## src/rtl/sprite_rom_pkg.sv

```systemverilog
// Shared constants and shape-test helpers for the sprite pixel ROMs.
package sprite_rom_pkg;

  localparam int KIND_CHAR  = 0;
  localparam int KIND_COLL  = 1;
  localparam int KIND_SHARK = 2;

  localparam logic [2:0] S_TYPE_COIN  = 3'd0;
  localparam logic [2:0] S_TYPE_SHARK = 3'd1;
  localparam logic [2:0] S_TYPE_GEM   = 3'd2;

  // Every opaque colour is non-zero; zero is reserved for "no data".
  localparam logic [11:0] TRANSPARENT = 12'h000;
  localparam logic [11:0] C_CHAR_IDLE = 12'hF80;
  localparam logic [11:0] C_CHAR_RISE = 12'h0F0;
  localparam logic [11:0] C_CHAR_FALL = 12'hF00;
  localparam logic [11:0] C_COIN      = 12'hFD0;
  localparam logic [11:0] C_SHINE     = 12'hFF8;
  localparam logic [11:0] C_GEM       = 12'h0FF;
  localparam logic [11:0] C_SHARK     = 12'h888;
  localparam logic [11:0] C_EYE       = 12'h111;

  function automatic logic in_range(input logic [10:0] v,
                                    input logic [10:0] lo,
                                    input logic [10:0] hi);
    return (v >= lo) && (v <= hi);
  endfunction

  // Manhattan-distance diamond centred on (cx, cy) with radius r.
  function automatic logic in_diamond(input logic [10:0] x,
                                      input logic [10:0] y,
                                      input logic [10:0] cx,
                                      input logic [10:0] cy,
                                      input logic [10:0] r);
    logic [10:0] dx;
    logic [10:0] dy;
    logic [11:0] sum;
    dx  = (x >= cx) ? (x - cx) : (cx - x);
    dy  = (y >= cy) ? (y - cy) : (cy - y);
    sum = {1'b0, dx} + {1'b0, dy};
    return sum <= {1'b0, r};
  endfunction

endpackage

```

## src/rtl/sprite_roms_if.sv

```systemverilog
// Lookup bus between a sprite wrapper (master) and its pixel ROM (slave).
interface sprite_roms_if #(parameter int LOG_FRAMES = 3);

  logic [10:0]           x;
  logic [10:0]           y;
  logic [2:0]            s_type;
  logic [LOG_FRAMES-1:0] frame;
  logic [11:0]           pixel;

  modport master (output x, output y, output s_type, output frame, input pixel);
  modport slave  (input x, input y, input s_type, input frame, output pixel);

endinterface

```

## src/rtl/collectable_rom.sv

```systemverilog
// Collectable (coin/gem) sprite ROM wrapper for existing call sites.
module collectable_rom #(
  parameter int WIDTH      = 15,
  parameter int HEIGHT     = 16,
  parameter int LOG_FRAMES = 3
) (
  input logic          vclock,
  input logic          reset,
  sprite_roms_if.slave bus
);

  sprite_roms #(
    .KIND(1), .WIDTH(WIDTH), .HEIGHT(HEIGHT), .LOG_FRAMES(LOG_FRAMES)
  ) u_rom (
    .vclock(vclock),
    .reset (reset),
    .bus   (bus)
  );

endmodule

```

## src/rtl/sprite_roms.sv

```systemverilog
// Combinational sprite shape logic behind one output register; KIND selects the sprite.
// Define SPRITE_ROM_ANIM_EN to honour the frame input; otherwise frame is treated as 0.
import sprite_rom_pkg::*;

module sprite_roms #(
  parameter int KIND       = 0,
  parameter int WIDTH      = 20,
  parameter int HEIGHT     = 20,
  parameter int LOG_FRAMES = 3
) (
  input logic          vclock,
  input logic          reset,
  sprite_roms_if.slave bus
);

  logic [11:0]           pix_d;
  logic [LOG_FRAMES-1:0] frame_eff;
  logic [31:0]           frame_num;
  logic                  in_box;
  logic                  unused_bits;

`ifdef SPRITE_ROM_ANIM_EN
  assign frame_eff = bus.frame;
`else
  assign frame_eff = '0;
`endif

  assign frame_num   = 32'(frame_eff);
  assign unused_bits = ^{bus.s_type, bus.frame, frame_num, frame_eff};
  // Unsigned compare: wrapped negative offsets land far outside the box.
  assign in_box = (bus.x < 11'(WIDTH)) && (bus.y < 11'(HEIGHT));

  if (KIND == KIND_CHAR) begin : g_char
    always_comb begin
      pix_d = TRANSPARENT;
      if (in_box) begin
        if (in_range(bus.x, 11'd12, 11'd13) && in_range(bus.y, 11'd5, 11'd6)) begin
          pix_d = C_EYE;
        end else if (in_range(bus.x, 11'd2, 11'(WIDTH - 3)) &&
                     in_range(bus.y, 11'd2, 11'(HEIGHT - 3))) begin
          if (frame_num == 1)      pix_d = C_CHAR_RISE;
          else if (frame_num == 2) pix_d = C_CHAR_FALL;
          else                     pix_d = C_CHAR_IDLE;
        end
      end
    end
  end else if (KIND == KIND_COLL) begin : g_coll
    always_comb begin
      pix_d = TRANSPARENT;
      if (in_box && in_diamond(bus.x, bus.y, 11'd7, 11'd7, 11'd7)) begin
        if (bus.s_type == S_TYPE_COIN)     pix_d = (frame_num >= 4) ? C_SHINE : C_COIN;
        else if (bus.s_type == S_TYPE_GEM) pix_d = C_GEM;
      end
    end
  end else if (KIND == KIND_SHARK) begin : g_shark
    always_comb begin
      pix_d = TRANSPARENT;
      if (in_box && (bus.s_type == S_TYPE_SHARK)) begin
        if ((bus.x == 11'd32) && (bus.y == 11'd10)) begin
          pix_d = C_EYE;
        end else if ((in_range(bus.y, 11'd8, 11'd15) && in_range(bus.x, 11'd4, 11'd35)) ||
                     ((bus.y <= 11'd7) && in_range(bus.x, 11'd16, 11'd16 + bus.y)) ||
                     ((bus.x <= 11'd3) && (frame_eff[0] ? in_range(bus.y, 11'd4, 11'd15)
                                                        : in_range(bus.y, 11'd6, 11'd17)))) begin
          pix_d = C_SHARK;
        end
      end
    end
  end else begin : g_none
    assign pix_d = TRANSPARENT;
  end

  always_ff @(posedge vclock) begin
    if (reset) bus.pixel <= TRANSPARENT;
    else       bus.pixel <= pix_d;
  end

endmodule

```

## src/flat_wrapper.sv

```systemverilog
// flat-port wrapper written by rule: the top's interface ports become plain ports
module collectable_rom_flat 
#(
  parameter int WIDTH      = 15,
  parameter int HEIGHT     = 16,
  parameter int LOG_FRAMES = 3
)
  (vclock, reset, bus_x, bus_y, bus_s_type, bus_frame, bus_pixel);
  sprite_roms_if #(.LOG_FRAMES(LOG_FRAMES)) bus_i ();
  input logic vclock;
  input logic reset;
  input wire logic [$bits(bus_i.x)-1:0] bus_x;
  input wire logic [$bits(bus_i.y)-1:0] bus_y;
  input wire logic [$bits(bus_i.s_type)-1:0] bus_s_type;
  input wire logic [$bits(bus_i.frame)-1:0] bus_frame;
  output wire logic [$bits(bus_i.pixel)-1:0] bus_pixel;
  assign bus_i.x = bus_x;
  assign bus_i.y = bus_y;
  assign bus_i.s_type = bus_s_type;
  assign bus_i.frame = bus_frame;
  assign bus_pixel = bus_i.pixel;
  collectable_rom #(.WIDTH(WIDTH), .HEIGHT(HEIGHT), .LOG_FRAMES(LOG_FRAMES)) u_core (.vclock(vclock), .reset(reset), .bus(bus_i));
endmodule
```

## config.mk

```make
export PLATFORM = ihp-sg13g2
export DESIGN_NAME = collectable_rom_flat
export DESIGN_NICKNAME = d
export VERILOG_FILES = /design/src/rtl/sprite_rom_pkg.sv /design/src/rtl/sprite_roms_if.sv /design/src/rtl/collectable_rom.sv /design/src/rtl/sprite_roms.sv /design/src/flat_wrapper.sv
export SDC_FILE = /design/constraint.sdc
export NUM_CORES = 1
export LEC_CHECK = 0
export BUFFER_PORTS_ARGS = -buffer_cell sg13g2_buf_2
export CAP_MARGIN = 20
export CORE_AREA = 17 17 80 83
export DETAILED_ROUTE_END_ITERATION = 8
export DIE_AREA = 0 0 97 100
export GPL_ROUTABILITY_DRIVEN = 1
export PLACE_DENSITY_LB_ADDON = 0.08
export SYNTH_ARGS = -nofsm -noshare
export SYNTH_HDL_FRONTEND = slang
export SYNTH_SLANG_ARGS = --single-unit
```

## constraint.sdc

```tcl
create_clock -name vclock -period 1.5 [get_ports vclock]
set_input_delay 0.15 -clock vclock [delete_from_list [all_inputs] [get_ports vclock]]
set_output_delay 0.15 -clock vclock [all_outputs]
set_load 0.01 [all_outputs]
```

## ihp-sg13g2_excerpts/config.mk

```make
# From ihp-sg13g2/config.mk (excerpt)
# The design's config.mk overrides what is set with ?=.
export DONT_USE_CELLS += \
sg13g2_lgcp_1 \
sg13g2_sighold \
sg13g2_slgcp_1 \
sg13g2_dfrbp_2
export MIN_ROUTING_LAYER    ?= Metal2
export MAX_ROUTING_LAYER    ?= Metal5
```

## ihp-sg13g2_excerpts/tech.lef

```lef
# From ihp-sg13g2/lef/sg13g2_tech.lef (excerpt)
LAYER Metal1
  TYPE ROUTING ;
  DIRECTION HORIZONTAL ;
  PITCH 0.42 ;
  WIDTH 0.16 ;
END Metal1
LAYER Metal2
  TYPE ROUTING ;
  DIRECTION VERTICAL ;
  PITCH 0.48 ;
  WIDTH 0.20 ;
END Metal2
LAYER Metal3
  TYPE ROUTING ;
  DIRECTION HORIZONTAL ;
  PITCH 0.42 ;
  WIDTH 0.20 ;
END Metal3
LAYER Metal4
  TYPE ROUTING ;
  DIRECTION VERTICAL ;
  PITCH 0.48 ;
  WIDTH 0.20 ;
END Metal4
LAYER Metal5
  TYPE ROUTING ;
  DIRECTION HORIZONTAL ;
  PITCH 0.42 ;
  WIDTH 0.20 ;
END Metal5
# From ihp-sg13g2/lef/sg13g2_stdcell.lef (excerpt)
SITE CoreSite
  CLASS CORE ;
  SIZE 0.48 BY 3.78 ;
END CoreSite
```

## ihp-sg13g2_excerpts/setRC.tcl

```tcl
# From ihp-sg13g2/setRC.tcl (excerpt)
# Resistance in kohm and capacitance in pF, per um of wire. Final timing uses extracted values instead.
set_layer_rc -layer Metal2 -resistance 2.53519E-03 -capacitance 1.69121E-04
set_layer_rc -layer Metal3 -resistance 1.54329E-03 -capacitance 1.82832E-04
set_layer_rc -layer Metal4 -resistance 6.31424E-04 -capacitance 1.66454E-04
set_layer_rc -layer Metal5 -resistance 6.84051E-04 -capacitance 8.57431E-05
set_wire_rc -signal -resistance 2.07259E-03 -capacitance 1.73072E-04
set_wire_rc -clock -resistance 2.48603E-03 -capacitance 1.44812E-04
```

## ihp-sg13g2_excerpts/cells.lib

```liberty
/* Parts of the Liberty data used for synthesis and timing (excerpt, values as in the source).
   Cells: for some kinds of gate, the type with the most total area after synthesis of the first
   run. Some cells of the worst setup path after synthesis of the first run are included. Delay
   tables are given for some arcs of that path, cut to the rows and columns near its slews and
   loads. Of an arc's conditions, only those that set its delay on the path are kept. The other
   tables are samples, cut to their first index points. Everything else is left out. */
/* ihp-sg13g2/lib/sg13g2_stdcell_typ_1p20V_25C.lib */
library (sg13g2_stdcell_typ_1p20V_25C) {
  delay_model : table_lookup;
  capacitive_load_unit (1,pf);
  leakage_power_unit : "1pW";
  time_unit : "1ns";
  voltage_unit : "1V";
  nom_temperature : 25;
  nom_voltage : 1.2;
  operating_conditions (sg13g2_stdcell_typ_1p20V_25C) {
    process : 1;
    temperature : 25;
    voltage : 1.2;
  }
  lu_table_template (TIMING_DELAY_7x7ds1) {
    variable_1 : input_net_transition;
    variable_2 : total_output_net_capacitance;
  }
  power_lut_template (passive_POWER_7x1ds1) {
    variable_1 : input_transition_time;
  }
  cell (sg13g2_a21o_1) {
    area : 12.7008;
    pin (X) {
      direction : "output";
      function : "((A1*A2)+B1)";
      timing () {
        related_pin : "A2";
        timing_sense : positive_unate;
        timing_type : combinational;
        when : "!B1";
        cell_fall (TIMING_DELAY_7x7ds1) {
          index_1 ("0.0186, 0.0966, 0.174");
          index_2 ("0.001, 0.0234, 0.039");
          values ( \
            "0.100553, 0.165033, 0.201213", \
            "0.131804, 0.196942, 0.23306", \
            "0.153553, 0.220067, 0.256482" \
          );
        }
      }
    }
    pin (A1) {
      direction : "input";
      capacitance : 0.00271758;
    }
    pin (A2) {
      direction : "input";
      capacitance : 0.00280734;
    }
    pin (B1) {
      direction : "input";
      capacitance : 0.00263163;
    }
  }
  cell (sg13g2_a221oi_1) {
    area : 14.5152;
    pin (Y) {
      direction : "output";
      function : "!((A1*A2)+(B1*B2)+C1)";
      timing () {
        related_pin : "B1";
        timing_sense : negative_unate;
        timing_type : combinational;
        when : "(A1 * !A2 * B2 * !C1)";
        cell_rise (TIMING_DELAY_7x7ds1) {
          index_1 ("0.0186, 0.0966");
          index_2 ("0.001, 0.0234, 0.039");
          values ( \
            "0.0954356, 0.296232, 0.433787", \
            "0.122105, 0.32595, 0.464102" \
          );
        }
      }
    }
    pin (A1) {
      direction : "input";
      capacitance : 0.00296655;
    }
    pin (A2) {
      direction : "input";
      capacitance : 0.00300247;
    }
    pin (B1) {
      direction : "input";
      capacitance : 0.00292453;
    }
    pin (B2) {
      direction : "input";
      capacitance : 0.00302059;
    }
    pin (C1) {
      direction : "input";
      capacitance : 0.0028559;
    }
  }
  cell (sg13g2_buf_1) {
    area : 7.2576;
    cell_leakage_power : 110.317;
    pin (X) {
      direction : "output";
      function : "A";
    }
    pin (A) {
      direction : "input";
      capacitance : 0.00226339;
    }
  }
  cell (sg13g2_dfrbpq_1) {
    area : 48.9888;
    cell_leakage_power : 510.516;
    pin (Q) {
      direction : "output";
      function : "IQ";
    }
    pin (CLK) {
      direction : "input";
      capacitance : 0.00276968;
      internal_power () {
        rise_power (passive_POWER_7x1ds1) {
          index_1 ("0.0186, 0.0966, 0.174");
          values ( \
            "0.0110468, 0.0106605, 0.0106869" \
          );
        }
      }
    }
    pin (D) {
      direction : "input";
      capacitance : 0.00141962;
    }
    pin (RESET_B) {
      direction : "input";
      capacitance : 0.00508666;
    }
    ff (IQ,IQN) {
      clear : "RESET_B'";
      clocked_on : "CLK";
      next_state : "D";
    }
  }
  cell (sg13g2_nand4_1) {
    area : 10.8864;
    pin (Y) {
      direction : "output";
      function : "!(A*B*C*D)";
      timing () {
        related_pin : "C";
        timing_sense : negative_unate;
        timing_type : combinational;
        cell_fall (TIMING_DELAY_7x7ds1) {
          index_1 ("0.0966, 0.174");
          index_2 ("0.001, 0.0234");
          values ( \
            "0.10484, 0.287102", \
            "0.122763, 0.31317" \
          );
        }
      }
    }
    pin (A) {
      direction : "input";
      capacitance : 0.00287103;
    }
    pin (B) {
      direction : "input";
      capacitance : 0.00301034;
    }
    pin (C) {
      direction : "input";
      capacitance : 0.00302907;
    }
    pin (D) {
      direction : "input";
      capacitance : 0.00299934;
    }
  }
  cell (sg13g2_nor3_1) {
    area : 9.072;
    pin (Y) {
      direction : "output";
      function : "!(A+B+C)";
      timing () {
        related_pin : "B";
        timing_sense : negative_unate;
        timing_type : combinational;
        cell_fall (TIMING_DELAY_7x7ds1) {
          index_1 ("0.174, 0.3294, 0.6408");
          index_2 ("0.001, 0.0234");
          values ( \
            "0.071386, 0.158705", \
            "0.0924749, 0.211859", \
            "0.12004, 0.28928" \
          );
        }
      }
    }
    pin (A) {
      direction : "input";
      capacitance : 0.00301098;
    }
    pin (B) {
      direction : "input";
      capacitance : 0.00302226;
    }
    pin (C) {
      direction : "input";
      capacitance : 0.00289876;
    }
  }
  cell (sg13g2_xnor2_1) {
    area : 14.5152;
    cell_leakage_power : 194.767;
    pin (Y) {
      direction : "output";
      function : "!(A^B)";
      timing () {
        related_pin : "B";
        timing_sense : positive_unate;
        timing_type : combinational;
        when : "A";
        cell_fall (TIMING_DELAY_7x7ds1) {
          index_1 ("0.0966, 0.174, 0.3294, 0.6408");
          index_2 ("0.001, 0.0234");
          values ( \
            "0.103958, 0.197621", \
            "0.124748, 0.219568", \
            "0.154555, 0.252014", \
            "0.19492, 0.296388" \
          );
        }
      }
    }
    pin (A) {
      direction : "input";
      capacitance : 0.00562179;
    }
    pin (B) {
      direction : "input";
      capacitance : 0.00508831;
    }
  }
}
```

# The excerpt's cells in the synthesized netlist of the first run
[synth_cell_usage]
columns = ["lib_cell", "n", "area_um2"]
rows = [
  ["dfrbpq_1", 3, 147.0],
  ["buf_1", 9, 65.3],
  ["xnor2_1", 4, 58.1],
  ["nand4_1", 3, 32.7],
  ["a221oi_1", 2, 29.0],
  ["nor3_1", 3, 27.2],
  ["a21o_1", 1, 12.7],
  ["other types (16)", 36, 342.9],
  ["total", 61, 714.9],
]

# Cell delays on the worst setup path before layout of the first run
# OpenSTA, ideal clock, no wires.
[synth_path_start]
path_type = "input to register"
port_arrival_ns = 0.1500
[synth_arcs]
columns = ["lib_cell", "pins", "edges", "input_transition_ns", "load_cap_pF", "cell_delay_ns", "t_out_ns"]
rows = [
  ["nor4_2", "A to Y", "fall to rise", 0.0000, 0.0062, 0.1365, 0.2865],
  ["nand4_1", "C to Y", "rise to fall", 0.1139, 0.0165, 0.2364, 0.5229],
  ["xnor2_1", "B to Y", "fall to fall", 0.2154, 0.0028, 0.1402, 0.6631],
  ["a21o_1", "A2 to X", "fall to fall", 0.0502, 0.0029, 0.1188, 0.7819],
  ["a221oi_1", "B1 to Y", "fall to rise", 0.0276, 0.0090, 0.1707, 0.9526],
  ["nor3_1", "B to Y", "rise to fall", 0.1814, 0.0014, 0.0741, 1.0267],
]
[synth_capture]
arrival_ns = 1.0267
required_ns = 1.3724
setup_slack_ns = 0.3457

==> results of run 1 <==
logic make-up (layout without fill, tap and decap cells):
| logic type | count (synthesis) | in the layout | share of synthesized area, % |
|---|---|---|---|
| and+or+nand+nor | 26 | 26 | 38.32 |
| xor gates and xnor gates | 6 | 6 | 12.18 |
| AOI/OAI and AO/OA | 9 | 9 | 13.45 |
| other | 1 | 3 | 1.015 |
| buffers and inverters | 16 | 50 | 14.47 |
| DFF | 3 | 3 | 20.56 |
cell type report:
| class | instances | area, µm² |
|---|---|---|
| inverters | 7 | 38.10 |
| clock inverters | 1 | 5.443 |
| tie cells | 3 | 21.77 |
| repair buffers | 39 | 352.0 |
| flip-flops and latches | 3 | 147.0 |
| fillers | 288 | 2725 |
| clock buffers | 3 | 27.22 |
| multi-input cells | 41 | 457.2 |
per-layer routing:
metal	GRT usage (%)	up-vias	part of all wire, %
Metal5	0	-	0
Metal2	8.631	184	59
Metal1	-	276	-
Metal3	4.444	2	41
Metal4	0	0	0.57
power by group through the flow:
stage          Combinational, mW  Sequential, mW  Clock, mW
2_1_floorplan             0.0221           0.109          0
3_3_place_gp              0.0554           0.109          0
3_5_place_dp              0.0549           0.109          0
4_1_cts                   0.0552           0.108     0.0691
5_1_grt                   0.0610           0.108     0.0770
6_report                  0.0548           0.108     0.0665
how the worst max path moves through the flow:
stage	slack, ns	endpoint	from	cells after the start
after floorplan	0.35	u_core.u_rom.bus.pixel[10]	bus_x[6]	6
after global placement	0.15	u_core.u_rom.bus.pixel[3]	bus_y[7]	7
after detailed placement	0.18	u_core.u_rom.bus.pixel[7]	bus_y[7]	7
after CTS	0.31	u_core.u_rom.bus.pixel[3]	bus_y[7]	7
after global routing	0.20	u_core.u_rom.bus.pixel[7]	bus_y[7]	7
final	0.33	u_core.u_rom.bus.pixel[3]	bus_y[7]	7
synthesized netlist by cell type, drive strengths merged:
library cell and number:
nor2 4, o21ai 4, a21oi 2, nand3 3, nor4 4, nand2b 3, nand2 1, inv 7
nor3 3, dfrbpq 3, tiehi 1, or4 1, nand3b 1, buf 9, or2 1, and2 1
xnor2 4, nand4 3, xor2 2, a21o 1, a221oi 2, and3 1
==> results.py, run 1 <==
metrics = {
    "detailed_routing": {
        "drt-metal2-wl_um": 1248,
        "drc": 0,
        "finalWirelength_um": 2122,
        "wl_per_cell_um": 21.88,
        "detail_route.vias_per_cell": 4.763,
        "metal4_length_um": 12,
        "drt_iter0_markers": 11,
        "route.metal3.wl_um": 861,
        "via_count": 462,
        "drt_first_pass_iters": 4,
        "drtAntennaViolNets": 0,
    },
    "logic_synthesis": {
        "synth_area_leaders": "dfrbpq_1 21%, buf_1 9.1%, xnor2_1 8.1%, nor4_2 6.1%, inv_1 5.3%",
        "netlist_instances": 61,
        "syn_area_um2": 714.9,
        "ys_warn_count": 1,
        "synth_seq_cells": 3,
        "synth_top_area_share_pct": 20.56,
        "yosysSeqAreaShare_pct": 20.56,
        "synth_top_area_cell": "dfrbpq_1",
        "avgSynthCellArea_um2": 11.72,
        "synth.distinct_cells": 23,
    },
    "cells_and_area": {
        "layoutNonFillerInstCount": 97,
        "final_cell_area_um2": 1049,
        "fin_nets": 128,
        "top_register": "u_core.u_rom.bus.pixel",
        "antenna_cells": 0,
        "final_common_cell": "buf_2",
        "drive_gt1_share_pct": 44.33,
        "reg_top3": "u_core.u_rom.bus.pixel: 3 flops",
        "final_cell_mix": "41 x buf_2, 8 x inv_1, 4 x nor2_1, 4 x xnor2_1, 4 x o21ai_1",
        "largest_reg_flops": 3,
        "syn2layout_area_growth_pct": 46.70,
        "utilization_pct": 27.79,
    },
    "floorplanning": {
        "io_pins": 42,
        "row_count": 16,
        "tapCellCount": 0,
        "die_x_um": 97,
        "fp.coreArea_um2": 3774,
        "start_util_pct": 18.94,
        "die_area_um2": 9700,
        "dieHeight_um": 100,
    },
    "critical_path": {
        "slowest_stage": "nand4_1",
        "end_kind": "register",
        "crit_chain": "buf_2, nor4_2, nand4_1, xnor2_1, nand2b_1, a221oi_1, nor3_1",
        "crit_family": "simple AND/OR/NAND/NOR gates",
        "critical_path_class": "in2reg",
        "cp_data_arrival_time_ns": 1.18,
        "crit_buf_inv": 1,
        "crit_fanout": 4,
        "worstPathRequired_ns": 1.51,
        "slowest_delay_ns": 0.28,
        "worstSetupStartpointType": "input port",
    },
    "place": {
        "dpl_cell_area_um2": 1016,
        "place_ws_ns": 0.1755,
        "hpwl_um": 1875,
        "gp_congestion": 0.5299,
        "dp.cells": 93,
        "numPortBuffers": 38,
    },
    "power": {
        "p_leak_nw": 170.5,
        "p_switching_uw": 50.60,
        "swShare_pct": 22.05,
        "power.total_uw": 229.5,
        "pwr-share-seq_pct": 47.2,
        "combinationalPowerShare_pct": 23.9,
        "p_int_uw": 178.8,
        "p_clk_share_pct": 29.0,
        "powerDensity_nw_per_um2": 218.9,
        "ir_drop_mv": 0.9371,
    },
    "clocking": {
        "cts_buffers": 3,
        "ctsHoldBuffers": 0,
        "numClockSinks": 3,
        "clk_pin_slew_ns": 0.03,
        "tritoncts": "built",
        "cts_setup_buffers": 0,
        "root_buffer": "buf_2",
        "cts_max_level": 1,
        "cts.repair.resized": 0,
        "clk_path_buf_depth": 2,
    },
    "global_routing": {
        "gr-total-overflow": 0,
        "grt_use_total_pct": 3.109,
        "grt_pass1_vias": 499,
        "grt_max_degree": 7,
        "antenna_found_initial": 0,
        "grt_pass1_wl_um": 3225,
    },
    "timing": {
        "drv_fanout": 0,
        "final-hold-violation-count": 0,
        "drv_slew": 0,
        "tightest_slew_ns": 0.2588,
        "max_freq_mhz": 854.9,
        "fin_ws_ns": 0.3302,
        "finalCritPeriodShare_pct": 77.99,
        "rsz0062_at_grt": "false",
        "setup_viol": 0,
        "min_period_ns": 1.170,
        "timing.hold.ws_ns": 0.1421,
        "slew_headroom_pct": 89.68,
        "fin_setup_tns_ns": 0,
    },
    "run_status": {
        "status": "complete, no violations",
    },
    "hold_path": {
        "hp-start": "bus_s_type[1]",
        "hp-class": "in2reg",
        "hold_path_end": "u_core.u_rom.bus.pixel[10]",
        "min_path_cells": 2,
    },
    "job": {
        "cap_violations": 0,
    },
}
(Power assumes the default switching activity.)
==> run 2, diff against run 1 <==
- clock period: 1.5 -> 1.2 ns (I/O delays scaled with it)
==> run 2 against run 1 <==
  * Core utilization grew 0.58 points
  * Combinational power up 29%
  * Sequential share of layout area is 0.29 points lower
  * Critical path depth is the same
  * Design area grew 2.1%
  * Sequential power grew 25%
  * Count of clock-buffer cells in the layout did not move
  * Sequential cell count is the same
  * Critical path type unchanged
  * Largest cell class unchanged
  * Highest routed layer unchanged
==> results.py, run 2 (same netlist as run 1, synthesis figures left out) <==
metrics = {
    "timing": {
        "rsz0062_at_grt": "false",
        "final-hold-violation-count": 0,
        "min_period_ns": 1.076,
        "drv_slew": 0,
        "fin_setup_tns_ns": 0,
        "max_freq_mhz": 929.6,
        "finalCritPeriodShare_pct": 89.65,
        "slew_headroom_pct": 91.30,
        "fin_ws_ns": 0.1242,
        "tightest_slew_ns": 0.2182,
        "timing.hold.ws_ns": 0.1135,
        "setup_viol": 0,
        "drv_fanout": 0,
    },
    "clocking": {
        "clk_path_buf_depth": 2,
        "root_buffer": "buf_2",
        "cts_buffers": 3,
        "cts_max_level": 1,
        "tritoncts": "built",
        "cts_setup_buffers": 0,
        "clk_pin_slew_ns": 0.03,
        "numClockSinks": 3,
        "cts.repair.resized": 0,
        "ctsHoldBuffers": 0,
    },
    "critical_path": {
        "end_kind": "register",
        "crit_fanout": 3,
        "critical_path_class": "in2reg",
        "worstSetupStartpointType": "input port",
        "cp_data_arrival_time_ns": 1.07,
        "worstPathRequired_ns": 1.20,
    },
    "power": {
        "p_leak_nw": 170.9,
        "ir_drop_mv": 0.9686,
        "powerDensity_nw_per_um2": 268.2,
        "power.total_uw": 287.1,
    },
    "detailed_routing": {
        "drt-metal2-wl_um": 1218,
        "detail_route.vias_per_cell": 4.950,
        "drc": 0,
        "via_count": 495,
        "metal4_length_um": 6,
        "finalWirelength_um": 2141,
        "drtAntennaViolNets": 0,
        "drt_first_pass_iters": 4,
        "route.metal3.wl_um": 916,
        "drt_iter0_markers": 16,
        "wl_per_cell_um": 21.41,
    },
    "job": {
        "cap_violations": 0,
    },
    "place": {
        "place_ws_ns": -0.03209,
        "dp.cells": 96,
        "numPortBuffers": 38,
        "dpl_cell_area_um2": 1038,
        "hpwl_um": 1897,
        "gp_congestion": 0.5282,
    },
    "global_routing": {
        "grt_max_degree": 7,
        "grt_use_total_pct": 3.209,
        "antenna_found_initial": 0,
        "grt_pass1_wl_um": 3369,
        "grt_pass1_vias": 569,
        "gr-total-overflow": 0,
    },
    "floorplanning": {
        "dieHeight_um": 100,
        "start_util_pct": 18.94,
        "tapCellCount": 0,
        "io_pins": 42,
        "die_area_um2": 9700,
        "row_count": 16,
        "die_x_um": 97,
        "fp.coreArea_um2": 3774,
    },
    "hold_path": {
        "hp-class": "in2reg",
        "min_path_cells": 2,
    },
    "cells_and_area": {
        "top_register": "u_core.u_rom.bus.pixel",
        "reg_top3": "u_core.u_rom.bus.pixel: 3 flops",
        "final_common_cell": "buf_2",
        "fin_nets": 131,
        "drive_gt1_share_pct": 43.00,
        "largest_reg_flops": 3,
        "final_cell_mix": "41 x buf_2, 8 x inv_1",
        "syn2layout_area_growth_pct": 49.75,
        "final_cell_area_um2": 1071,
        "layoutNonFillerInstCount": 100,
        "antenna_cells": 0,
        "utilization_pct": 28.37,
    },
    "run_status": {
        "status": "complete, no violations",
    },
}
## run 2: final cells by class
cell class,count,area [µm²]
fillers,280,2703
multi-input cells,41,457.2
repair buffers,42,373.8
flip-flops and latches,3,147.0
inverters,7,38.10
clock buffers,3,27.22
tie cells,3,21.77
clock inverters,1,5.443
## run 2: final timing paths
| kind | slack, ns | startpoint | end |
|---|---|---|---|
| hold / removal | 0.11 | bus_s_type[1] | u_core.u_rom.bus.pixel[10] |
| setup / recovery | 0.12 | bus_y[7] | u_core.u_rom.bus.pixel[10] |
## run 2: worst max-delay path, stage by stage
cell      delay, ns
buf_2          0.06
nor4_2         0.18
a221oi_1       0.12
or4_1          0.17
nor4_1         0.19
o21ai_1        0.13
nor3_1         0.10
## run 2: layer usage
metal / up-vias / global-route usage, % / share of wire, %
Metal4: 0 / 0 / 0.28
Metal2: 210 / 8.364 / 57
Metal3: 4 / 4.975 / 43
Metal5: - / 0 / 0
Metal1: 281 / - / -
## run 2: report_power, final
group          switching (mW)  internal, mW
combinational          0.0328        0.0377
clock                  0.0299        0.0511
sequential        0.000000131         0.135
total                  0.0627         0.224
==> run 3, diff against run 2 <==
- clock period: 1.2 -> 0.9 ns (I/O delays scaled with it)
==> run 3 against run 2 <==
  * The flow now finishes with violations (negative setup slack)
  * Sequential power is 33% higher
  * Worst hold slack worse by 0.031 ns
  * Largest cell class is now non-clock buffers
  * Combinational power rose by 74%
==> results.py, run 3 (same netlist as run 1, synthesis figures left out) <==
metrics = {
    "timing": {
        "fin_setup_tns_ns": -0.3563,
        "tightest_slew_ns": 0.2090,
        "fin_ws_ns": -0.1325,
        "setup_viol": 3,
        "timing.hold.ws_ns": 0.08249,
        "rsz0062_at_grt": "true",
        "slew_headroom_pct": 91.66,
        "drv_slew": 0,
        "drv_fanout": 0,
        "min_period_ns": 1.033,
        "max_freq_mhz": 968.5,
        "final-hold-violation-count": 0,
        "finalCritPeriodShare_pct": 114.7,
    },
    "place": {
        "hpwl_um": 2025,
        "numPortBuffers": 38,
        "place_ws_ns": -0.2817,
        "dpl_cell_area_um2": 1187,
        "gp_congestion": 0.5480,
        "dp.cells": 115,
    },
    "power": {
        "powerDensity_nw_per_um2": 317.8,
        "power.total_uw": 414.0,
        "p_leak_nw": 157.1,
        "ir_drop_mv": 1.355,
    },
    "floorplanning": {
        "row_count": 16,
        "die_x_um": 97,
        "io_pins": 42,
        "tapCellCount": 0,
        "die_area_um2": 9700,
        "fp.coreArea_um2": 3774,
        "start_util_pct": 18.94,
        "dieHeight_um": 100,
    },
    "clocking": {
        "numClockSinks": 3,
        "root_buffer": "buf_2",
        "cts_buffers": 3,
        "clk_path_buf_depth": 2,
        "clk_pin_slew_ns": 0.03,
        "tritoncts": "built",
        "ctsHoldBuffers": 0,
        "cts_max_level": 1,
    },
    "critical_path": {
        "critical_path_class": "in2reg",
        "crit_buf_inv": 2,
        "slowest_delay_ns": 0.17,
        "cp_data_arrival_time_ns": 1.03,
        "worstSetupStartpointType": "input port",
        "crit_fanout": 3,
        "end_kind": "register",
        "crit_family": "simple AND/OR/NAND/NOR gates",
        "crit_top_cell": "buf_2",
        "crit_chain": "buf_2, nor4_2, nand4_1, buf_2, o21ai_1, a21o_1, a221oi_1, nor3_1",
        "slowest_stage": "nand4_1",
        "worstPathRequired_ns": 0.89,
    },
    "detailed_routing": {
        "drc": 0,
        "metal4_length_um": 0,
        "drt_first_pass_iters": 4,
        "drt_iter0_markers": 33,
        "route.metal3.wl_um": 1018,
        "drt-metal2-wl_um": 1309,
        "finalWirelength_um": 2327,
        "highest_layer": "Metal3",
        "wl_per_cell_um": 19.39,
        "via_count": 551,
        "detail_route.vias_per_cell": 4.592,
        "drtAntennaViolNets": 0,
    },
    "cells_and_area": {
        "reg_top3": "u_core.u_rom.bus.pixel: 3 flops",
        "final_common_cell": "buf_2",
        "drive_gt1_share_pct": 39.17,
        "final_cell_area_um2": 1303,
        "antenna_cells": 0,
        "largest_reg_flops": 3,
        "utilization_pct": 34.52,
        "top_register": "u_core.u_rom.bus.pixel",
        "fin_nets": 151,
        "layoutNonFillerInstCount": 120,
        "syn2layout_area_growth_pct": 82.23,
        "final_cell_mix": "40 x buf_2, 21 x buf_1, 8 x inv_1",
    },
    "hold_path": {
        "hp-class": "in2reg",
    },
    "global_routing": {
        "antenna_found_initial": 0,
        "grt_max_degree": 6,
        "grt_pass1_wl_um": 3643,
        "gr-total-overflow": 0,
        "grt_pass1_vias": 623,
        "grt_use_total_pct": 3.410,
    },
    "job": {
        "cap_violations": 0,
    },
    "run_status": {
        "violations": "negative setup slack",
        "status": "finished, violations left",
    },
}
[run 3: cell count changes in the layout (fill, tap and decap cells not counted)]
cell	previous run	this run
buf_1	4	21
buf_8	0	2
buf_16	0	1
buf_2	41	40
buf_4	0	1
nor4_1	2	1
nor4_2	2	3
[run 3: metal layers]
layer | up-vias | global-route usage (%)
Metal1 | 320 | -
Metal2 | 231 | 8.684
Metal3 | 0 | 5.431
Metal4 | 0 | 0
Metal5 | - | 0
[run 3: path summary, 6_finish.rpt]
check	slack [ns]	end	cells past startpoint	startpoint
worst max-delay path	-0.13	u_core.u_rom.bus.pixel[3]	8	bus_x[7]
worst min-delay path	0.08	u_core.u_rom.bus.pixel[10]	2	bus_s_type[1]
[run 3: area by class of cell]
type | instances | area [µm²]
Clock buffer | 3 | 27.22
Clock inverter | 1 | 5.443
Fill cell | 278 | 2471
Inverter | 7 | 38.10
Multi-Input combinational cell | 41 | 468.1
Sequential cell | 3 | 147.0
Tie cell | 3 | 21.77
Timing Repair Buffer | 62 | 595.1
[run 3: power by group]
part	total [mW]	internal (mW)	switching, mW
registers	0.180	0.180	0.000000181
clock network	0.110	0.0682	0.0418
logic	0.123	0.0753	0.0481
[run 3: repair_timing]
action / in CTS / in global routing
setup buffers: 0 / 1
setup endpoints to repair: 3 / 3
gates resized for setup: 1 / 4
pin swaps: 5 / 0
gates cloned: 0 / 0
